This design was run with modified .lib files in place of the original ASAP7 PDK's. Gate delays, capacitances and power were changed (see the excerpt below), so these are not the results of the original ASAP7. The PDK's .lef, .gds and wire RC files are unchanged.

<file path="src/rtl/l1_cache_control_nway.sv">
// N-way set-associative L1 cache control FSM: hit decode, victim selection, write-back and fill over L2.
// Optional saturating performance counters are built when L1_PERF_COUNTERS_EN is defined.
module l1_cache_control_nway #(
  parameter int WAYS      = 4,
  parameter int WAY_W     = $clog2(WAYS),
  parameter int CNT_WIDTH = 32
) (
  input  logic                 clk,
  input  logic                 rst,
  input  logic                 mem_read,
  input  logic                 mem_write,
  output logic                 mem_resp,
  input  logic [WAYS-1:0]      hit,
  input  logic [WAYS-1:0]      valid,
  input  logic [WAYS-1:0]      dirty,
  input  logic [WAY_W-1:0]     plru_victim,
  output logic                 load_plru,
  output logic [WAY_W-1:0]     plru_way,
  output logic [WAYS-1:0]      load_tag,
  output logic [WAYS-1:0]      load_valid,
  output logic [WAYS-1:0]      load_dirty,
  output logic                 valid_set,
  output logic                 dirty_set,
  output logic [WAY_W-1:0]     way_sel,
  output logic                 l2addr_sel,
  output logic                 l2_read,
  output logic                 l2_write,
  input  logic                 l2_resp,
`ifdef L1_PERF_COUNTERS_EN
  output logic [CNT_WIDTH-1:0] hit_count,
  output logic [CNT_WIDTH-1:0] miss_count,
  output logic [CNT_WIDTH-1:0] wb_count,
`endif
  output logic [1:0]           dbg_state
);

  // Handshake: a CPU request is valid only when exactly one of mem_read/mem_write is high;
  // mem_resp pulses for the one cycle the request is served. L2 strobes are held until l2_resp.
  typedef enum logic [1:0] {
    PROCESS    = 2'd0,
    WRITE_BACK = 2'd1,
    FETCH      = 2'd2
  } state_e;

  state_e            state_q, state_d;
  logic [WAY_W-1:0]  victim_q, victim_d;

  logic              req;
  logic              any_hit;
  logic [WAY_W-1:0]  hit_way;
  logic              has_inv;
  logic [WAY_W-1:0]  inv_way;
  logic [WAY_W-1:0]  miss_victim;
  logic              victim_dirty;
  logic [WAYS-1:0]   victim_onehot;
  logic [WAYS-1:0]   hit_onehot;

  assign req     = mem_read ^ mem_write;
  assign any_hit = |hit;
  assign has_inv = ~&valid;

  // Lowest index wins for both the hit way and the first invalid way.
  always_comb begin
    hit_way = '0;
    inv_way = '0;
    for (int i = WAYS - 1; i >= 0; i--) begin
      if (hit[i])   hit_way = WAY_W'(i);
      if (!valid[i]) inv_way = WAY_W'(i);
    end
  end

  assign miss_victim   = has_inv ? inv_way : plru_victim;
  assign victim_dirty  = valid[miss_victim] & dirty[miss_victim];
  assign victim_onehot = WAYS'(1) << victim_q;
  assign hit_onehot    = WAYS'(1) << hit_way;
  assign dbg_state     = state_q;

  always_comb begin
    state_d    = state_q;
    victim_d   = victim_q;
    mem_resp   = 1'b0;
    load_plru  = 1'b0;
    plru_way   = '0;
    load_tag   = '0;
    load_valid = '0;
    load_dirty = '0;
    valid_set  = 1'b0;
    dirty_set  = 1'b0;
    way_sel    = '0;
    l2addr_sel = 1'b0;
    l2_read    = 1'b0;
    l2_write   = 1'b0;
    case (state_q)
      PROCESS: begin
        if (req && any_hit) begin
          mem_resp  = 1'b1;
          way_sel   = hit_way;
          load_plru = 1'b1;
          plru_way  = hit_way;
          if (mem_write) begin
            load_tag   = hit_onehot;
            load_dirty = hit_onehot;
            dirty_set  = 1'b1;
          end
        end else if (req) begin
          victim_d = miss_victim;
          state_d  = victim_dirty ? WRITE_BACK : FETCH;
        end
      end
      WRITE_BACK: begin
        l2_write   = 1'b1;
        l2addr_sel = 1'b1;
        way_sel    = victim_q;
        if (l2_resp) state_d = FETCH;
      end
      FETCH: begin
        l2_read = 1'b1;
        // The fill completes even if the CPU has withdrawn its request.
        if (l2_resp) begin
          load_tag   = victim_onehot;
          load_valid = victim_onehot;
          load_dirty = victim_onehot;
          valid_set  = 1'b1;
          state_d    = PROCESS;
        end
      end
      default: state_d = PROCESS;
    endcase
  end

  always_ff @(posedge clk or posedge rst) begin
    if (rst) begin
      state_q  <= PROCESS;
      victim_q <= '0;
    end else begin
      state_q  <= state_d;
      victim_q <= victim_d;
    end
  end

`ifdef L1_PERF_COUNTERS_EN
  logic miss_evt, wb_evt;
  assign miss_evt = (state_q == PROCESS) && (state_d != PROCESS);
  assign wb_evt   = (state_q == WRITE_BACK) && (state_d == FETCH);

  always_ff @(posedge clk or posedge rst) begin
    if (rst) begin
      hit_count  <= '0;
      miss_count <= '0;
      wb_count   <= '0;
    end else begin
      if (mem_resp && (hit_count != '1))  hit_count  <= hit_count + 1'b1;
      if (miss_evt && (miss_count != '1)) miss_count <= miss_count + 1'b1;
      if (wb_evt && (wb_count != '1))     wb_count   <= wb_count + 1'b1;
    end
  end
`endif

endmodule
</file>
<file path="config.mk">
export PLATFORM = asap7
export DESIGN_NAME = l1_cache_control_nway
export DESIGN_NICKNAME = d
export VERILOG_FILES = /design/src/rtl/l1_cache_control_nway.sv
export SDC_FILE = /design/constraint.sdc
export NUM_CORES = 1
export LEC_CHECK = 0
export BUFFER_PORTS_ARGS = -buffer_cell BUFx2_ASAP7_75t_R
export CAP_MARGIN = 20
export CELL_PAD_IN_SITES_DETAIL_PLACEMENT = 0
export CELL_PAD_IN_SITES_GLOBAL_PLACEMENT = 2
export CORE_ASPECT_RATIO = 1.4
export CORE_MARGIN = 0.75
export CORE_UTILIZATION = 24
export CORNER = WC
export CTS_CLUSTER_DIAMETER = 5
export DETAILED_ROUTE_END_ITERATION = 12
export GPL_TIMING_DRIVEN = 0
export PLACE_DENSITY_LB_ADDON = 0.1
export SYNTH_ARGS = -nofsm -noshare
export SYNTH_HDL_FRONTEND = slang
export SYNTH_SLANG_ARGS = --single-unit
export TNS_END_PERCENT = 20
export WC_NLDM_LIB_FILES = /design/modified/asap7sc7p5t_AO_RVT_SS_nldm_211120.lib /design/modified/asap7sc7p5t_INVBUF_RVT_SS_nldm_220122.lib /design/modified/asap7sc7p5t_OA_RVT_SS_nldm_211120.lib /design/modified/asap7sc7p5t_SIMPLE_RVT_SS_nldm_211120.lib /design/modified/asap7sc7p5t_SEQ_RVT_SS_nldm_220123.lib
</file>
<file path="constraint.sdc">
# times in ps, capacitances in fF
create_clock -name clk -period 550 [get_ports clk]
set_input_delay 27.5 -clock clk [delete_from_list [all_inputs] [get_ports clk]]
set_output_delay 27.5 -clock clk [all_outputs]
set_load 2 [all_outputs]
</file>
<file path="asap7_excerpts/config.mk">
# Some lines of asap7/config.mk
# The design's config.mk overrides what is set with ?=.
export DONT_USE_CELLS          = *x1p*_ASAP7* *xp*_ASAP7*
export DONT_USE_CELLS          += SDF* ICG*
export PLACE_DENSITY ?= 0.60
export MIN_ROUTING_LAYER       ?= M2
export MIN_CLK_ROUTING_LAYER   ?= M4
export MAX_ROUTING_LAYER       ?= M7
</file>
<file path="asap7_excerpts/tech.lef">
# Some lines of asap7/lef/asap7_tech_1x_201209.lef
LAYER M1
  TYPE ROUTING ;
  DIRECTION VERTICAL ;
  PITCH 0.036 ;
  WIDTH 0.018 ;
END M1
LAYER M2
  TYPE ROUTING ;
  DIRECTION HORIZONTAL ;
  WIDTH 0.018 ;
  PITCH 0.045 0.036 ;
END M2
LAYER M3
  TYPE ROUTING ;
  DIRECTION VERTICAL ;
  PITCH 0.036 ;
  WIDTH 0.018 ;
END M3
LAYER M4
  TYPE ROUTING ;
  DIRECTION HORIZONTAL ;
  PITCH 0.048 ;
  WIDTH 0.024 ;
END M4
LAYER M5
  TYPE ROUTING ;
  DIRECTION VERTICAL ;
  PITCH 0.048 ;
  WIDTH 0.024 ;
END M5
LAYER M6
  TYPE ROUTING ;
  DIRECTION HORIZONTAL ;
  PITCH 0.064 ;
  WIDTH 0.032 ;
END M6
LAYER M7
  TYPE ROUTING ;
  DIRECTION VERTICAL ;
  PITCH 0.064 ;
  WIDTH 0.032 ;
  TYPE ROUTING ;
  DIRECTION VERTICAL ;
END M7
# Some lines of asap7/lef/asap7sc7p5t_28_R_1x_220121a.lef
SITE asap7sc7p5t
  CLASS CORE ;
  SIZE 0.054 BY 0.270 ;
END asap7sc7p5t
</file>
<file path="asap7_excerpts/setRC.tcl">
# Some lines of asap7/setRC.tcl
# kohm/um and fF/um, for estimates until the routed wires are extracted.
set_layer_rc -layer M2 -resistance 4.62311E-02 -capacitance 1.84542E-01
set_layer_rc -layer M3 -resistance 3.63251E-02 -capacitance 1.53955E-01
set_layer_rc -layer M4 -resistance 2.03083E-02 -capacitance 1.89434E-01
set_layer_rc -layer M5 -resistance 1.93005E-02 -capacitance 1.71593E-01
set_layer_rc -layer M6 -resistance 1.18619E-02 -capacitance 1.76146E-01
set_layer_rc -layer M7 -resistance 1.25311E-02 -capacitance 1.47030E-01
set_wire_rc -signal -resistance 3.23151E-02 -capacitance 1.73323E-01
set_wire_rc -clock -resistance 5.13971E-02 -capacitance 1.44549E-01
</file>
<file path="asap7_excerpts/modified/cells.lib">
/* Modified .lib (not the original ASAP7 values) */
/* An excerpt, not the whole library; the values are the modified ones that the flow read. Cells:
   for some kinds of gate, the type with the most instances after synthesis (run 1). It also covers
   part of the worst setup path after layout (run 1). Some of that path's arcs have their delay
   table, with only the index points near the path's slews and loads. The other tables are samples,
   cut to their first index points. All files have the units and conditions of the first. Everything
   else is left out. */
/* /design/modified/asap7sc7p5t_AO_RVT_SS_nldm_211120.lib (modified) */
library (asap7sc7p5t_AO_RVT_SS_nldm_211120) {
  delay_model : table_lookup;
  capacitive_load_unit (1,ff);
  leakage_power_unit : "1pW";
  time_unit : "1ps";
  voltage_unit : "1V";
  nom_voltage : 0.63;
  lu_table_template (delay_template_7x7_x1) {
    variable_1 : input_net_transition;
    variable_2 : total_output_net_capacitance;
  }
  power_lut_template (power_template_7x7_x1) {
    variable_1 : input_transition_time;
    variable_2 : total_output_net_capacitance;
  }
  cell (AO21x1_ASAP7_75t_R) {
    area : 0.08748;
    leakage_power () {
      value : 2361.44;
    }
    pin (Y) {
      direction : output;
      function : "(A1 * A2) + (B)";
      timing () {
        related_pin : "A1";
        timing_sense : positive_unate;
        timing_type : combinational;
        cell_rise (delay_template_7x7_x1) {
          index_1 ("5, 10");
          index_2 ("0.72, 1.44, 2.88");
          values ( \
            "39.0033, 47.303, 62.5942", \
            "40.9993, 49.3038, 64.5928" \
          );
        }
      }
      internal_power () {
        related_pin : "B";
        when : "(!A1 * !A2)";
        rise_power (power_template_7x7_x1) {
          index_1 ("5, 10, 20");
          index_2 ("0.72, 1.44, 2.88");
          values ( \
            "0.131282, 0.135589, 0.13888", \
            "0.127479, 0.131953, 0.135555", \
            "0.120487, 0.124445, 0.128927" \
          );
        }
      }
    }
    pin (A1) {
      direction : input;
      capacitance : 0.483636;
      rise_capacitance : 0.483636;
      fall_capacitance : 0.476636;
    }
    pin (A2) {
      direction : input;
      capacitance : 0.496557;
      rise_capacitance : 0.496333;
      fall_capacitance : 0.496557;
    }
    pin (B) {
      direction : input;
      capacitance : 0.497393;
      rise_capacitance : 0.493821;
      fall_capacitance : 0.497393;
    }
  }
}
/* /design/modified/asap7sc7p5t_INVBUF_RVT_SS_nldm_220122.lib (modified) */
library (asap7sc7p5t_INVBUF_RVT_SS_nldm_211120) {
  lu_table_template (delay_template_7x7_x1) {
    variable_1 : input_net_transition;
    variable_2 : total_output_net_capacitance;
  }
  cell (BUFx2_ASAP7_75t_R) {
    area : 0.0729;
    leakage_power () {
      value : 1338.99;
    }
    pin (Y) {
      direction : output;
      function : "A";
      timing () {
        related_pin : "A";
        timing_sense : positive_unate;
        timing_type : combinational;
        cell_fall (delay_template_7x7_x1) {
          index_1 ("10, 20, 40");
          index_2 ("1.44, 2.88");
          values ( \
            "34.3304, 39.75", \
            "38.5613, 44.0002", \
            "46.7874, 52.2352" \
          );
        }
      }
    }
    pin (A) {
      direction : input;
      capacitance : 0.38494;
      rise_capacitance : 0.38494;
      fall_capacitance : 0.384845;
    }
  }
  cell (BUFx3_ASAP7_75t_R) {
    area : 0.08748;
    pin (Y) {
      direction : output;
      function : "A";
      timing () {
        related_pin : "A";
        timing_sense : positive_unate;
        timing_type : combinational;
        cell_fall (delay_template_7x7_x1) {
          index_1 ("20, 40");
          index_2 ("1.44, 2.88, 5.76");
          values ( \
            "35.2011, 39.1673, 45.7826", \
            "43.3359, 47.2719, 53.9121" \
          );
        }
      }
    }
    pin (A) {
      direction : input;
      capacitance : 0.446657;
      rise_capacitance : 0.446619;
      fall_capacitance : 0.446657;
    }
  }
  cell (INVx1_ASAP7_75t_R) {
    area : 0.04374;
    leakage_power () {
      value : 806.16;
    }
    pin (Y) {
      direction : output;
      function : "!A";
      timing () {
        related_pin : "A";
        timing_sense : negative_unate;
        timing_type : combinational;
        cell_fall (delay_template_7x7_x1) {
          index_1 ("80, 160");
          index_2 ("1.44, 2.88, 5.76");
          values ( \
            "52.898, 72.2056, 100.604", \
            "71.9465, 98.5515, 138.862" \
          );
        }
      }
    }
    pin (A) {
      direction : input;
      capacitance : 0.538252;
      rise_capacitance : 0.538252;
      fall_capacitance : 0.537644;
    }
  }
}
/* /design/modified/asap7sc7p5t_OA_RVT_SS_nldm_211120.lib (modified) */
library (asap7sc7p5t_OA_RVT_SS_nldm_211120) {
  lu_table_template (delay_template_7x7_x1) {
    variable_1 : input_net_transition;
    variable_2 : total_output_net_capacitance;
  }
  cell (OA211x2_ASAP7_75t_R) {
    area : 0.11664;
    leakage_power () {
      value : 3524.21;
    }
    pin (Y) {
      direction : output;
      function : "(A1 * B * C) + (A2 * B * C)";
      timing () {
        related_pin : "A1";
        timing_sense : positive_unate;
        timing_type : combinational;
        cell_rise (delay_template_7x7_x1) {
          index_1 ("5, 10");
          index_2 ("1.44, 2.88");
          values ( \
            "43.509, 51.0122", \
            "45.1046, 52.5894" \
          );
        }
      }
    }
    pin (A1) {
      direction : input;
      capacitance : 0.362014;
      rise_capacitance : 0.360043;
      fall_capacitance : 0.362014;
    }
    pin (A2) {
      direction : input;
      capacitance : 0.385122;
      rise_capacitance : 0.385122;
      fall_capacitance : 0.384762;
    }
    pin (B) {
      direction : input;
      capacitance : 0.291954;
      rise_capacitance : 0.291954;
      fall_capacitance : 0.287948;
    }
    pin (C) {
      direction : input;
      capacitance : 0.300125;
      rise_capacitance : 0.300125;
      fall_capacitance : 0.294615;
    }
  }
}
/* /design/modified/asap7sc7p5t_SIMPLE_RVT_SS_nldm_211120.lib (modified) */
library (asap7sc7p5t_SIMPLE_RVT_SS_nldm_211120) {
  lu_table_template (delay_template_7x7_x1) {
    variable_1 : input_net_transition;
    variable_2 : total_output_net_capacitance;
  }
  power_lut_template (power_template_7x7_x1) {
    variable_1 : input_transition_time;
    variable_2 : total_output_net_capacitance;
  }
  cell (AND2x2_ASAP7_75t_R) {
    area : 0.08748;
    leakage_power () {
      value : 2913.41;
    }
    pin (Y) {
      direction : output;
      function : "(A * B)";
      internal_power () {
        related_pin : "B";
        rise_power (power_template_7x7_x1) {
          index_1 ("5, 10");
          index_2 ("1.44, 2.88, 5.76");
          values ( \
            "0.181891, 0.189816, 0.196855", \
            "0.179667, 0.187067, 0.194298" \
          );
        }
      }
    }
    pin (A) {
      direction : input;
      capacitance : 0.474346;
      rise_capacitance : 0.474346;
      fall_capacitance : 0.463383;
    }
    pin (B) {
      direction : input;
      capacitance : 0.519811;
      rise_capacitance : 0.519281;
      fall_capacitance : 0.519811;
    }
  }
  cell (AND3x4_ASAP7_75t_R) {
    area : 0.20412;
    pin (Y) {
      direction : output;
      function : "(A * B * C)";
      timing () {
        related_pin : "A";
        timing_sense : positive_unate;
        timing_type : combinational;
        cell_fall (delay_template_7x7_x1) {
          index_1 ("40, 80, 160");
          index_2 ("2.88, 5.76, 11.52");
          values ( \
            "51.1681, 56.7242, 65.7601", \
            "65.0179, 70.7466, 80.021", \
            "84.2823, 90.6417, 100.587" \
          );
        }
      }
    }
    pin (A) {
      direction : input;
      capacitance : 0.98543;
      rise_capacitance : 0.984936;
      fall_capacitance : 0.98543;
    }
    pin (B) {
      direction : input;
      capacitance : 0.940898;
      rise_capacitance : 0.940898;
      fall_capacitance : 0.906031;
    }
    pin (C) {
      direction : input;
      capacitance : 0.974671;
      rise_capacitance : 0.974671;
      fall_capacitance : 0.937616;
    }
  }
  cell (NAND2x1_ASAP7_75t_R) {
    area : 0.08748;
    leakage_power () {
      value : 1540.05;
    }
    pin (Y) {
      direction : output;
      function : "(!A) + (!B)";
      timing () {
        related_pin : "A";
        timing_sense : negative_unate;
        timing_type : combinational;
        cell_rise (delay_template_7x7_x1) {
          index_1 ("5, 10");
          index_2 ("0.72, 1.44");
          values ( \
            "18.5683, 24.4561", \
            "20.6079, 26.5462" \
          );
        }
      }
    }
    pin (A) {
      direction : input;
      capacitance : 0.675176;
      rise_capacitance : 0.675176;
      fall_capacitance : 0.651467;
    }
    pin (B) {
      direction : input;
      capacitance : 0.674844;
      rise_capacitance : 0.674777;
      fall_capacitance : 0.674844;
    }
  }
  cell (NOR2x1_ASAP7_75t_R) {
    area : 0.08748;
    leakage_power () {
      value : 1203.75;
    }
    pin (Y) {
      direction : output;
      function : "(!A * !B)";
      timing () {
        related_pin : "A";
        timing_sense : negative_unate;
        timing_type : combinational;
        cell_rise (delay_template_7x7_x1) {
          index_1 ("5, 10");
          index_2 ("0.72, 1.44");
          values ( \
            "23.706, 31.6112", \
            "26.4806, 34.4444" \
          );
        }
      }
    }
    pin (A) {
      direction : input;
      capacitance : 0.705154;
      rise_capacitance : 0.684819;
      fall_capacitance : 0.705154;
    }
    pin (B) {
      direction : input;
      capacitance : 0.716741;
      rise_capacitance : 0.716741;
      fall_capacitance : 0.715448;
    }
  }
  cell (OR2x2_ASAP7_75t_R) {
    area : 0.08748;
    pin (Y) {
      direction : output;
      function : "(A) + (B)";
      timing () {
        related_pin : "A";
        timing_sense : positive_unate;
        timing_type : combinational;
        cell_fall (delay_template_7x7_x1) {
          index_1 ("10, 20");
          index_2 ("1.44, 2.88");
          values ( \
            "66.3512, 75.7818", \
            "70.9412, 80.3686" \
          );
        }
      }
    }
    pin (A) {
      direction : input;
      capacitance : 0.406809;
      rise_capacitance : 0.399593;
      fall_capacitance : 0.406809;
    }
    pin (B) {
      direction : input;
      capacitance : 0.418666;
      rise_capacitance : 0.418666;
      fall_capacitance : 0.417801;
    }
  }
  cell (OR3x1_ASAP7_75t_R) {
    area : 0.08748;
    leakage_power () {
      value : 1129.64;
    }
    pin (Y) {
      direction : output;
      function : "(A) + (B) + (C)";
    }
    pin (A) {
      direction : input;
      capacitance : 0.472294;
      rise_capacitance : 0.472294;
      fall_capacitance : 0.471658;
    }
    pin (B) {
      direction : input;
      capacitance : 0.439377;
      rise_capacitance : 0.433706;
      fall_capacitance : 0.439377;
    }
    pin (C) {
      direction : input;
      capacitance : 0.439825;
      rise_capacitance : 0.432141;
      fall_capacitance : 0.439825;
    }
  }
  cell (TIEHIx1_ASAP7_75t_R) {
    area : 0.04374;
    leakage_power () {
      value : 1.57993;
    }
    pin (H) {
      direction : output;
      function : "1";
    }
  }
  cell (XOR2x2_ASAP7_75t_R) {
    area : 0.16038;
    leakage_power () {
      value : 3620.68;
    }
    pin (Y) {
      direction : output;
      function : "(A * !B) + (!A * B)";
      timing () {
        related_pin : "A";
        timing_sense : positive_unate;
        timing_type : combinational;
        when : "!B";
        cell_rise (delay_template_7x7_x1) {
          index_1 ("5, 10");
          index_2 ("1.44, 2.88");
          values ( \
            "32.3966, 38.3846", \
            "33.8251, 39.8003" \
          );
        }
      }
    }
    pin (A) {
      direction : input;
      capacitance : 0.931981;
      rise_capacitance : 0.861858;
      fall_capacitance : 0.931981;
    }
    pin (B) {
      direction : input;
      capacitance : 0.991272;
      rise_capacitance : 0.991272;
      fall_capacitance : 0.982467;
    }
  }
}
/* /design/modified/asap7sc7p5t_SEQ_RVT_SS_nldm_220123.lib (modified) */
library (asap7sc7p5t_SEQ_RVT_SS_nldm_220123) {
  lu_table_template (delay_template_7x7) {
    variable_1 : input_net_transition;
    variable_2 : total_output_net_capacitance;
  }
  power_lut_template (passive_power_template_7x1) {
    variable_1 : input_transition_time;
  }
  cell (DFFASRHQNx1_ASAP7_75t_R) {
    area : 0.37908;
    leakage_power () {
      value : 5125.62;
    }
    pin (QN) {
      direction : output;
      function : "IQN";
      timing () {
        related_pin : "CLK";
        timing_sense : non_unate;
        timing_type : rising_edge;
        cell_rise (delay_template_7x7) {
          index_1 ("10, 20");
          index_2 ("1.44, 2.88, 5.76");
          values ( \
            "99.9164, 115.686, 141.793", \
            "104.276, 120.048, 146.155" \
          );
        }
      }
    }
    pin (CLK) {
      direction : input;
      capacitance : 0.334166;
      rise_capacitance : 0.334166;
      fall_capacitance : 0.333715;
      internal_power () {
        when : "(!D * !RESETN * !SETN * !QN)";
        rise_power (passive_power_template_7x1) {
          index_1 ("5, 10");
          values ( \
            "0.316279, 0.313937" \
          );
        }
      }
    }
    pin (D) {
      direction : input;
      capacitance : 0.406414;
      rise_capacitance : 0.406414;
      fall_capacitance : 0.401704;
    }
    pin (RESETN) {
      direction : input;
      capacitance : 0.542099;
      rise_capacitance : 0.542099;
      fall_capacitance : 0.539821;
    }
    pin (SETN) {
      direction : input;
      capacitance : 0.790336;
      rise_capacitance : 0.790336;
      fall_capacitance : 0.789943;
    }
    ff (IQN,IQNN) {
      clear : "!SETN";
      clocked_on : "CLK";
      next_state : "!D";
      preset : "!RESETN";
    }
  }
}
</file>
(results with the modified .lib)
After elaboration in Yosys (flattened, before gate mapping)
Index checks and enable logic that the tools add are counted.
{ "classes": {"n_lt_le_gt_ge": 1, "n_eq_ne": 6, "shift": 2, "mux": 36, "bitwise": 3, "reduce_logical": 6} }
{ "ops": {"columns": ["operator", "count"], "rows": [
  ["$mux W2", 16],
  ["$mux W4", 4],
  ["$mux W1", 11],
  ["$ne A2 B2 Y1 const B", 4],
  ["$pmux W4 S2", 1],
  ["$reduce_and A4 Y1", 2],
  ["$shl A1 B2 Y4 const A", 2],
  ["$pmux W2 S3", 1],
  ["$bmux W1 S2", 2],
  ["$pmux W2 S2", 1],
  ["$reduce_or A4 Y1", 1],
  ["$lt A2 B3 Y1 const B", 1],
  ["$reduce_and A3 Y1", 1],
  ["$eq A2 B1 Y1 const B", 1],
  ["$eq A2 B2 Y1 const B", 1],
  ["$logic_not A2 Y1", 1],
  ["$and A1 B1 Y1", 1],
  ["$logic_and A1 B1 Y1", 1],
  ["$not A1 Y1", 1],
  ["$xor A1 B1 Y1", 1]
]} }
{ "totals": {"register_bits": 4, "output_inout_bits": 25} }

Logic depth before layout (Yosys ltp)
Gate-level depths: netlist (run 1).
{ "depth": {"word_depth": 12, "depth_mapped": 8} }

Worst setup path after synthesis (run 1)
OpenSTA, ideal clock, no wires.
{ "synth_path": {"path_kind": "reg2out", "from": "reg state_q[1], in the netlist dbg_state[1]", "to": "out load_tag[3]", "arrival_ps": 413.3, "path_slack_ps": 109.2, "stages_incl_launch_ff": 9, "path_buffers": 4, "cell_sequence": "DFFASRHQNx1 -> BUFx6f -> INVx5 -> AND3x1 -> BUFx6f -> AND3x4 -> OR2x2 -> BUFx3 -> BUFx2"} }
{ "synth_between": {"elab_chain_cells": 2, "elab_cells_between_ends": 3} }
{ "synth_rtl": {"columns": ["item", "line", "source"], "rows": [
  ["start: declaration", "45", "state_e state_q, state_d;"],
  ["start signal: assignment", "136", "state_q <= state_d;"],
  ["$eq A2 B2 Y1 or $logic_not A2 Y1 (tied branches)", null, null],
  ["$pmux W4 S2 *", null, null],
  ["end: declaration", "19", "output logic [WAYS-1:0] load_tag,"]
]} }
Every way passes the cells marked *; elsewhere a longest branch is shown, timed or not.

Worst setup path after layout (run 1)
{ "layout_path": {"from": "reg victim_q[1]", "to": "out load_tag[3]"} }
{ "layout_between": {"elab_chain_cells": 3} }
{ "layout_rtl": {"columns": ["item", "line", "source"], "rows": [
  ["start: declaration", "46", "logic [WAY_W-1:0] victim_q, victim_d;"],
  ["start signal: assignment", "137", "victim_q <= victim_d;"],
  ["$shl A1 B2 Y4", "74", "assign victim_onehot = WAYS'(1) << victim_q;"],
  ["$mux W4", "119", "if (l2_resp) begin"],
  ["$pmux W4 S2", "93", "case (state_q)"]
]} }
Every way passes these cells.

Use of the excerpt's cells after synthesis (run 1)
{ "synth_cells_by_type": {"columns": ["cell", "count", "total_area_um2"], "rows": [
  ["INVx1", 10, 0.437],
  ["AND2x2", 8, 0.700],
  ["AO21x1", 8, 0.700],
  ["BUFx2", 6, 0.437],
  ["DFFASRHQNx1", 4, 1.516],
  ["AND3x4", 4, 0.816],
  ["BUFx3", 4, 0.350],
  ["NOR2x1", 4, 0.350],
  ["OA211x2", 3, 0.350],
  ["NAND2x1", 3, 0.262],
  ["OR3x1", 2, 0.175],
  ["XOR2x2", 1, 0.160],
  ["OR2x2", 1, 0.087],
  ["TIEHIx1", 1, 0.044],
  ["other types (15)", 25, 2.829],
  ["all cells", 84, 9.215]
]} }

Cell delays on the worst setup path of the routed design (run 1)
Extracted parasitics: loads include the wires, and delays are computed at the effective capacitance, not at the whole load.
{ "layout_launch": {"path_kind": "reg2out", "launch_clock_arrival_ps": 56.1} }
{ "layout_path_arcs": {"columns": ["cell", "arc", "edges", "input_wire_delay_ps", "input_transition_ps", "fanout", "load_cap_fF", "cell_delay_ps", "out_arrival_ps"], "rows": [
  ["DFFASRHQNx1", "CLK to QN", "rise to rise", 0.0, 14.5, 4, 4.21, 129.5, 185.6],
  ["INVx1", "A to Y", "rise to fall", 0.5, 96.8, 4, 3.17, 80.6, 266.7],
  ["AND3x4", "A to Y", "fall to fall", 0.4, 89.8, 2, 1.01, 63.6, 330.7],
  ["OR2x2", "A to Y", "fall to fall", 0.1, 16.9, 1, 0.46, 63.1, 393.9],
  ["BUFx3", "A to Y", "fall to fall", 0.0, 22.8, 2, 0.88, 34.8, 428.7],
  ["BUFx2", "A to Y", "fall to fall", 0.1, 12.6, 1, 0.41, 31.5, 460.3],
  ["BUFx2", "A to Y", "fall to fall", 0.0, 11.6, 1, 2.13, 37.6, 497.8]
]} }
{ "layout_path_end": {"arrival_ps": 498.0, "required_time_ps": 522.5, "path_slack_ps": 24.5} }

(results with the modified .lib)
==> results.sh, run 1 <==
export IMPL_maxCapViolCount=0
export IMPL_diodes=0
export IMPL_timing_final_max_slew_violations=0
export IMPL_cp_max_fo=4
export IMPL_fmax_ghz=1.903
export IMPL_cts_sink_count=4
export IMPL_synthesis_yosys_warnings=1
export IMPL_postCtsResizedCells=0
export IMPL_io_count=44
export IMPL_fin_area_um2=14.29
export IMPL_syn_instance_count=84
export IMPL_ys_ff_latch=4
export IMPL_global_route_wire_length_before_repair_um=364
export IMPL_grt_pass1_vias=936
export IMPL_detail_route_drc_violations=0
export IMPL_post_cts_setup_buffer_count=0
export IMPL_power_switching_share_pct=32.03
export IMPL_synth_adder_area_share_pct=0
export IMPL_layout_min_cycle_time_ps=525.5
export IMPL_required_ps=523
export IMPL_synth_top_cell_by_area="DFFASRHQNx1"
export IMPL_numCtsBuffers=3
export IMPL_timing_worst_slew_pin_value_ps=109.1
export IMPL_finalSetupTns_ps=0
export IMPL_h_tree_depth=1
export IMPL_worst_r2r_cell_count=6
export IMPL_sequential_element_share_of_the_synthesized_area_pct=16.46
export IMPL_synth_comb_area_leader="simple AND/OR/NAND/NOR gates"
export IMPL_internal_power_uw=23.61
export IMPL_grt_remaining_overflow=0
export IMPL_maxSlewHeadroom_pct=65.92
export IMPL_gpl_final_weighted_congestion=0.4663
export IMPL_status="complete, no violations"
export IMPL_combinational_power_share_pct=49.6
export IMPL_rows=26
export IMPL_ant_nets=0
export IMPL_category_of_the_worst_setup_path_launch_point="flip-flop"
export IMPL_reg2reg_from="dbg_state[0]$_DFFE_PP0P_"
export IMPL_post_synth_xor_area_fraction_pct=1.741
export IMPL_synth_compound_gate_area_share_pct=25.79
export IMPL_post_drt_wl_per_cell_um=1.199
export IMPL_drc_marker_count_from_the_first_detailed_route_iteration=14
export IMPL_unrepaired_setup_endpoints_after_global_routing="no"
export IMPL_synthSimpleGateAreaFrac_pct=34.65
export IMPL_fraction_of_power_consumed_by_the_clock_network_pct=18.0
export IMPL_dr_pass1_iters=2
export IMPL_power_leakage_uw=0.2097
export IMPL_area_delta_synth_final_pct=55.06
export IMPL_powerDensity_nw_per_um2=2452
export IMPL_insertion_delay_ps=56
export IMPL_finalHoldViolations=0
export IMPL_grt_max_degree=7
export IMPL_die_height_um=8.830
export IMPL_ir_worst_vdd_v=0.001097
export IMPL_dpl_instance_area_um2=14.00
export IMPL_tritoncts="done"
export IMPL_asyncSetResetFlopFracSynth_pct=100.0
export IMPL_regToRegSetupSlack_ps=156
export IMPL_ctsLongestPathBuffers=2
export IMPL_m2_length_um=84
export IMPL_drive_gt1_share_pct=64.18
export IMPL_skew_ps=1.712
export IMPL_worstReg2RegEnd="dbg_state[1]$_DFFE_PP0P_"
export IMPL_detailed_place_hpwl_um=201
export IMPL_m4_wirelength_um=19
export IMPL_postCtsHoldBufs=1
export IMPL_port_buffers=43
export IMPL_timing_setup_critical_path_class="reg2out"
export IMPL_sum_of_routed_wire_length_over_all_layers_um=223
export IMPL_total_switching_power_uw=11.22
export IMPL_post_synth_instance_area_um2=9.215
export IMPL_worst_ep_arrival_ps=498
export IMPL_die_width_um=6.736
export IMPL_nNetsFinal=155
export IMPL_setup_violations=0
export IMPL_cp_end_kind="primary output"
export IMPL_synth_top_cells_by_area="DFFASRHQNx1, AND3x4, AND2x2"
export IMPL_core_footprint_um2=36.39
export IMPL_finalCoreUtilization_pct=39.26
export IMPL_clockRootBuffer="BUFx2"
export IMPL_clkTransAtPathRegs_ps=15
export IMPL_total_routing_usage_gr_pct=4.781
export IMPL_min_delay_path_class="in2async"
export IMPL_yosys_most_used_dff="DFFASRHQNx1"
export IMPL_synth_largest_type_area_fraction_pct=16.46
export IMPL_dr_vias=883
export IMPL_timing_final_crit_share_pct=95.54
export IMPL_initial_core_util_pct=25.32
export IMPL_die_area_um2=59.48
export IMPL_dr_wl_m3_um=107
export IMPL_power_frac_seq_pct=32.4
export IMPL_avgSynthCellArea_um2=0.1097
export IMPL_via_per_inst=4.747
export IMPL_synthDistinctLibCells=29
[cells in the mapped netlist (3+ instances only)]
cell type and number:
BUFx6f 3, BUFx2 6, DFFASRHQNx1 4, BUFx3 4, AND2x2 8, AND3x1 4, AO21x1 8, NAND2x1 3
NOR2x1 4, AND3x4 4, OA211x2 3, INVx1 10
[cell families (layout without fill, tap and decap cells)]
| group | count (synthesis) | after routing |
|---|---|---|
| flip-flops | 4 | 4 |
| buffers and inverters | 26 | 73 |
| XOR/XNOR | 1 | 1 |
| other | 1 | 4 |
| AND/OR/NAND/NOR | 30 | 30 |
| AO/OA/AOI/OAI | 22 | 22 |
[routing by layer]
layer | global-route usage (%) | vias to the layer above | share of wire (%)
M1 | - | 373 | -
M2 | 9.454 | 450 | 38
M3 | 9.511 | 44 | 48
M4 | 1.563 | 16 | 8.5
M5 | 2.685 | 0 | 4.9
M6 | 0 | 0 | 0
M7 | 0 | - | 0
[power groups by stage]
stage | logic, uW | clock network, uW | registers [uW]
2_1_floorplan | 12.2 | 0 | 11.0
3_3_place_gp | 17.3 | 0 | 11.5
3_5_place_dp | 17.4 | 0 | 11.5
4_1_cts | 17.5 | 6.42 | 11.4
5_1_grt | 18.3 | 6.65 | 11.5
6_report | 17.4 | 6.31 | 11.4
[stage by stage]
step / total power, uW / setup WS (ps) / instances / hold slack (ps)
global route: 36.50 / 9.251 / 186 / 17.60
floorplan: 23.29 / 109.2 / 87 / 11.44
detailed placement: 28.85 / 89.88 / 182 / 48.38
CTS: 35.30 / 23.71 / 186 / 17.47
global placement: 28.82 / 89.32 / 182 / 48.31
finish: 35.04 / 24.51 / 186 / 17.40
[critical path, cell delays in order (launching register included)]
cell and delay [ps]:
DFFASRHQNx1 129, INVx1 81, AND3x4 64, OR2x2 63
BUFx3 35, BUFx2 32, BUFx2 38
[state kept, by name, indices dropped and copies added, names as in the netlist]
name       flops
dbg_state      2
victim_q       2
[layout by cell type, fill, tap and decap left out, drive strengths merged, types with 2 or more instances in the layout]
cell type,n
AND2,8
AND3,9
AND5,2
AO21,9
AOI21,2
BUF,60
DFFASRHQN,4
INV,13
NAND2,3
NOR2,4
OA21,2
OA211,3
OAI21,2
OR3,2
TIEHI,4
[worst max path at each step]
stage,from,endpoint,slack (ps),cells after the start
floorplan,dbg_state[1]$_DFFE_PP0P_,load_tag[3],109,8
detailed placement,dbg_state[0]$_DFFE_PP0P_,load_tag[2],90,7
finish,victim_q[1]$_DFFE_PP0P_,load_tag[3],25,6
global placement,dbg_state[0]$_DFFE_PP0P_,load_tag[2],89,7
global route,victim_q[1]$_DFFE_PP0P_,load_tag[2],9,5
CTS,dbg_state[0]$_DFFE_PP0P_,load_tag[2],24,7
[area by class of cell]
| cell class | count | area, um2 |
|---|---|---|
| clock buffer | 3 | 0.2187 |
| sequential | 4 | 1.516 |
| timing repair buffer | 44 | 3.208 |
| fill | 232 | 22.10 |
| tap | 52 | 1.516 |
| buffer | 13 | 1.225 |
| tie | 4 | 0.1750 |
| multi-input combinational | 53 | 5.730 |
| inverter | 13 | 0.6998 |
Note: power is estimated with default switching activity, not from simulation.
==> run 2, diff against run 1 <==
- PLACE_DENSITY_LB_ADDON: 0.1 -> 0.2
- REMOVE_ABC_BUFFERS: unset -> 1
(results with the modified .lib)
==> run 2 against run 1 <==
  * Hold slack better by 0.67 ps
  * Critical path type unchanged
  * Clock-buffer cell count did not move
  * Total power shrank 2.6%
  * Clock power hardly changed
  * Setup slack better by 26 ps
  * Clock skew is 0.56 ps lower
==> results.sh, run 2 (synthesis results as in run 1) <==
export IMPL_die_width_um=6.736
export IMPL_power_leakage_uw=0.1822
export IMPL_insertion_delay_ps=56
export IMPL_maxSlewHeadroom_pct=61.64
export IMPL_post_cts_setup_buffer_count=0
export IMPL_clockRootBuffer="BUFx2"
export IMPL_ctsLongestPathBuffers=2
export IMPL_h_tree_depth=1
export IMPL_postCtsHoldBufs=1
export IMPL_grt_remaining_overflow=0
export IMPL_cp_end_kind="primary output"
export IMPL_ir_worst_vdd_v=0.0008769
export IMPL_timing_critical_path_from="dbg_state[1]$_DFFE_PP0P_"
export IMPL_cts_sink_count=4
export IMPL_port_buffers=43
export IMPL_drive_gt1_share_pct=60.33
export IMPL_status="complete, no violations"
export IMPL_postCtsResizedCells=0
export IMPL_skew_ps=1.153
export IMPL_grt_max_degree=7
export IMPL_cp_max_fo=6
export IMPL_drc_marker_count_from_the_first_detailed_route_iteration=5
export IMPL_numCtsBuffers=3
export IMPL_required_ps=523
export IMPL_final_common_cell="BUFx2"
export IMPL_ant_nets=0
export IMPL_area_delta_synth_final_pct=41.77
export IMPL_diodes=0
export IMPL_timing_setup_critical_path_class="reg2out"
export IMPL_critical_path_endpoint="load_dirty[3]"
export IMPL_dr_vias=818
export IMPL_die_height_um=8.830
export IMPL_timing_worst_slew_pin_value_ps=122.7
export IMPL_total_routing_usage_gr_pct=4.629
export IMPL_powerDensity_nw_per_um2=2613
export IMPL_detailed_place_hpwl_um=204.6
export IMPL_worst_slack_ps=50.41
export IMPL_post_drt_wl_per_cell_um=1.289
export IMPL_setup_violations=0
export IMPL_rows=26
export IMPL_unrepaired_setup_endpoints_after_global_routing="no"
export IMPL_via_per_inst=4.728
export IMPL_detail_route_drc_violations=0
export IMPL_gpl_final_weighted_congestion=0.4583
export IMPL_maxCapViolCount=0
export IMPL_regToRegSetupSlack_ps=120
export IMPL_clkTransAtPathRegs_ps=15
export IMPL_worst_r2r_cell_count=5
export IMPL_finalHoldViolations=0
export IMPL_nNetsFinal=142
export IMPL_global_route_wire_length_before_repair_um=344
export IMPL_timing_final_crit_share_pct=90.83
export IMPL_finalSetupTns_ps=0
export IMPL_preCtsSetupSlack_ps=111.4
export IMPL_grt_pass1_vias=856
export IMPL_io_count=44
export IMPL_worstReg2RegEnd="dbg_state[1]$_DFFE_PP0P_"
export IMPL_reg2reg_from="dbg_state[0]$_DFFE_PP0P_"
export IMPL_dr_pass1_iters=3
export IMPL_tritoncts="done"
export IMPL_initial_core_util_pct=25.32
export IMPL_timing_final_max_slew_violations=0
export IMPL_core_footprint_um2=36.39
export IMPL_worst_ep_arrival_ps=472
export IMPL_die_area_um2=59.48
export IMPL_layout_min_cycle_time_ps=499.6
export IMPL_min_delay_path_class="in2async"
export IMPL_fmax_ghz=2.002
export IMPL_layout_common_cells="BUFx2, INVx1, AO21x1, AND2x2"
export IMPL_category_of_the_worst_setup_path_launch_point="flip-flop"
export IMPL_sum_of_routed_wire_length_over_all_layers_um=223
[run 2: cell count changes in the layout (fill, tap and decap cells not counted)]
cell,delta
BUFx6f,-3
BUFx2,-6
BUFx3,-4
[run 2: cell type report]
type	instances	area, um2
Multi-Input combinational cell	53	5.730
Inverter	13	0.6998
Sequential cell	4	1.516
Clock buffer	3	0.2187
Tie cell	4	0.1750
Fill cell	218	23.33
Tap cell	52	1.516
Timing Repair Buffer	44	3.208
[run 2: worst min-delay path by stage]
stage	depth (start not counted)	endpoint
2_1_floorplan	1	dbg_state[0]$_DFFE_PP0P_
3_3_place_gp	2	victim_q[1]$_DFFE_PP0P_
3_5_place_dp	2	victim_q[0]$_DFFE_PP0P_
4_1_cts	3	victim_q[0]$_DFFE_PP0P_
5_1_grt	3	victim_q[1]$_DFFE_PP0P_
6_report	3	victim_q[0]$_DFFE_PP0P_
[run 2: critical path, stage by stage, from the launching register on]
cell	delay, ps
DFFASRHQNx1	144
INVx5	39
AND3x1	82
AND3x4	56
OR2x2	54
BUFx2	40
[run 2: metrics by stage]
| step | utilization (%) | total power [uW] | hold slack (ps) | cells | instance area (um2) |
|---|---|---|---|---|---|
| 2_1_floorplan | - | 22.32 | 11.44 | 74 | 8.121 |
| 3_3_place_gp | 35.10 | 27.80 | 48.79 | 169 | 12.77 |
| 3_5_place_dp | 35.10 | 27.96 | 49.93 | 169 | 12.77 |
| 4_1_cts | 35.90 | 34.29 | 19.20 | 173 | 13.06 |
| 5_1_grt | 35.90 | 35.73 | 17.84 | 173 | 13.06 |
| 6_report | 35.90 | 34.13 | 18.08 | 173 | 13.06 |
[run 2: power breakdown]
group | switching (uW) | internal [uW]
clock | 2.03 | 4.28
sequential | 1.79 | 9.60
combinational | 7.35 | 8.90
total | 11.2 | 22.8
[run 2: metal layers]
metal,global-route usage (%),vias to the layer above,wire length [um]
M7,0,-,0
M6,0,0,0
M5,2.685,0,13
M4,1.786,13,26
M3,10.57,54,112
M2,7.119,404,70
M1,-,347,-
==> run 3, diff against run 2 <==
- BUFFER_PORTS_ARGS: -buffer_cell BUFx2_ASAP7_75t_R -> -buffer_cell BUFx3_ASAP7_75t_R
(results with the modified .lib)
==> run 3 against run 2 <==
  * Sequential share of layout area is 0.53 points lower
  * Largest power group unchanged
  * Fmax fell by 0.59%
  * Clock-buffer cell count stayed put
  * Global-route usage rose by 0.065 points
  * Design area grew 4.8%
  * Register-to-register slack improved by 2 ps
  * Clock skew up 0.57 ps
  * Critical path depth is the same
  * Final cell count stayed put
  * Combinational power rose by 7%
  * Sequential power is essentially flat
==> results.sh, run 3 (synthesis results as in run 1) <==
export IMPL_category_of_the_worst_setup_path_launch_point="flip-flop"
export IMPL_grt_pass1_vias=868
export IMPL_layout_min_cycle_time_ps=502.6
export IMPL_detailed_place_hpwl_um=202.4
export IMPL_required_ps=523
export IMPL_worst_ep_arrival_ps=475
export IMPL_preCtsSetupSlack_ps=111.0
export IMPL_clockRootBuffer="BUFx2"
export IMPL_nNetsFinal=142
export IMPL_port_buffers=43
export IMPL_maxSlewHeadroom_pct=61.53
export IMPL_insertion_delay_ps=57
export IMPL_worst_r2r_cell_count=5
export IMPL_layout_common_cells="BUFx3, INVx1, AO21x1, AND2x2"
export IMPL_ir_worst_vdd_v=0.001100
export IMPL_die_width_um=6.736
export IMPL_post_layout_total_power_uw=35.44
export IMPL_finalSetupTns_ps=0
export IMPL_m2_length_um=71
export IMPL_finalCoreUtilization_pct=37.62
export IMPL_die_area_um2=59.48
export IMPL_io_count=44
export IMPL_maxCapViolCount=0
export IMPL_final_cell_count_no_fill=173
export IMPL_dr_vias=846
export IMPL_diodes=0
export IMPL_clkTransAtPathRegs_ps=15
export IMPL_gpl_final_weighted_congestion=0.4583
export IMPL_global_route_wire_length_before_repair_um=349
export IMPL_drive_gt1_share_pct=60.33
export IMPL_setup_violations=0
export IMPL_initial_core_util_pct=25.32
export IMPL_core_footprint_um2=36.39
export IMPL_grt_max_degree=7
export IMPL_finalHoldViolations=0
export IMPL_rows=26
export IMPL_via_per_inst=4.890
export IMPL_die_height_um=8.830
export IMPL_dp_cells=169
export IMPL_timing_worst_slew_pin_value_ps=123.1
export IMPL_grt_remaining_overflow=0
export IMPL_cp_end_kind="primary output"
export IMPL_worst_slack_ps=47.44
export IMPL_total_routing_usage_gr_pct=4.694
export IMPL_final_common_cell="BUFx3"
export IMPL_tritoncts="done"
export IMPL_area_delta_synth_final_pct=48.57
export IMPL_powerDensity_nw_per_um2=2589
export IMPL_post_cts_setup_buffer_count=0
export IMPL_timing_final_max_slew_violations=0
export IMPL_cts_sink_count=4
export IMPL_postCtsHoldBufs=1
export IMPL_timing_setup_critical_path_class="reg2out"
export IMPL_sum_of_routed_wire_length_over_all_layers_um=227
export IMPL_cp_max_fo=6
export IMPL_fmax_ghz=1.990
export IMPL_ant_nets=0
export IMPL_drc_marker_count_from_the_first_detailed_route_iteration=2
export IMPL_detail_route_drc_violations=0
export IMPL_dr_pass1_iters=2
export IMPL_timing_final_crit_share_pct=91.38
export IMPL_status="complete, no violations"
export IMPL_dr_wl_m3_um=119
export IMPL_m4_wirelength_um=26
export IMPL_h_tree_depth=1
export IMPL_numCtsBuffers=3
export IMPL_skew_ps=1.727
export IMPL_postCtsResizedCells=0
export IMPL_ctsLongestPathBuffers=2
export IMPL_min_delay_path_class="in2async"
export IMPL_num_fill_cells=216
export IMPL_post_drt_wl_per_cell_um=1.312
export IMPL_unrepaired_setup_endpoints_after_global_routing="no"
export IMPL_power_leakage_uw=0.2052
run 3: cell types whose count changed in the layout (fill, tap and decap cells not counted):
cell	previous run	this run
BUFx3	0	43
BUFx2	47	4
run 3: power breakdown:
group	total [uW]	internal, uW	switching [uW]
Clock	6.38	4.28	2.10
Combinational	17.6	10.2	7.29
Sequential	11.4	9.60	1.81
run 3: final timing paths:
path                                                  to  slack [ps]                startpoint
max in group asynchronous        victim_q[1]$_DFFE_PP0P_         515                       rst
worst min-delay path            dbg_state[1]$_DFFE_PP0P_          15                       rst
worst min register to register   victim_q[1]$_DFFE_PP0P_         189   victim_q[1]$_DFFE_PP0P_
worst max register to register  dbg_state[1]$_DFFE_PP0P_         122  dbg_state[0]$_DFFE_PP0P_
worst max-delay path                         load_tag[3]          47  dbg_state[1]$_DFFE_PP0P_
min in group clk                dbg_state[0]$_DFFE_PP0P_          47                   l2_resp
run 3: final cells by class:
| class | instances | area [um2] | share of cell area [%] |
|---|---|---|---|
| Timing Repair Buffer | 44 | 3.835 | 28.01 |
| Tap cell | 52 | 1.516 | 11.08 |
| Sequential cell | 4 | 1.516 | 11.08 |
| Tie cell | 4 | 0.1750 | 1.278 |
| Inverter | 13 | 0.6998 | 5.112 |
| Multi-Input combinational cell | 53 | 5.730 | 41.85 |
| Clock buffer | 3 | 0.2187 | 1.597 |
run 3: per-layer routing:
metal | share of wire (%) | GRT usage [%] | vias up
M7 | 0 | 0 | -
M6 | 0 | 0 | 0
M5 | 4.4 | 2.322 | 0
M4 | 11 | 1.414 | 16
M3 | 52 | 11.00 | 49
M2 | 31 | 7.600 | 434
M1 | - | - | 347
run 3: worst max-delay path, stage by stage, from the launching register on:
cell and delay [ps]:
DFFASRHQNx1 146, INVx5 40, AND3x1 83, AND3x4 57, OR2x2 54, BUFx3 36
run 3: metrics by stage:
stage                     cell area, um2  hold slack [ps]
after floorplan                    8.121            11.44
after global placement             13.40            45.98
after detailed placement           13.40            46.02
after CTS                          13.69            15.68
after global routing               13.69            15.00
final                              13.69            14.81
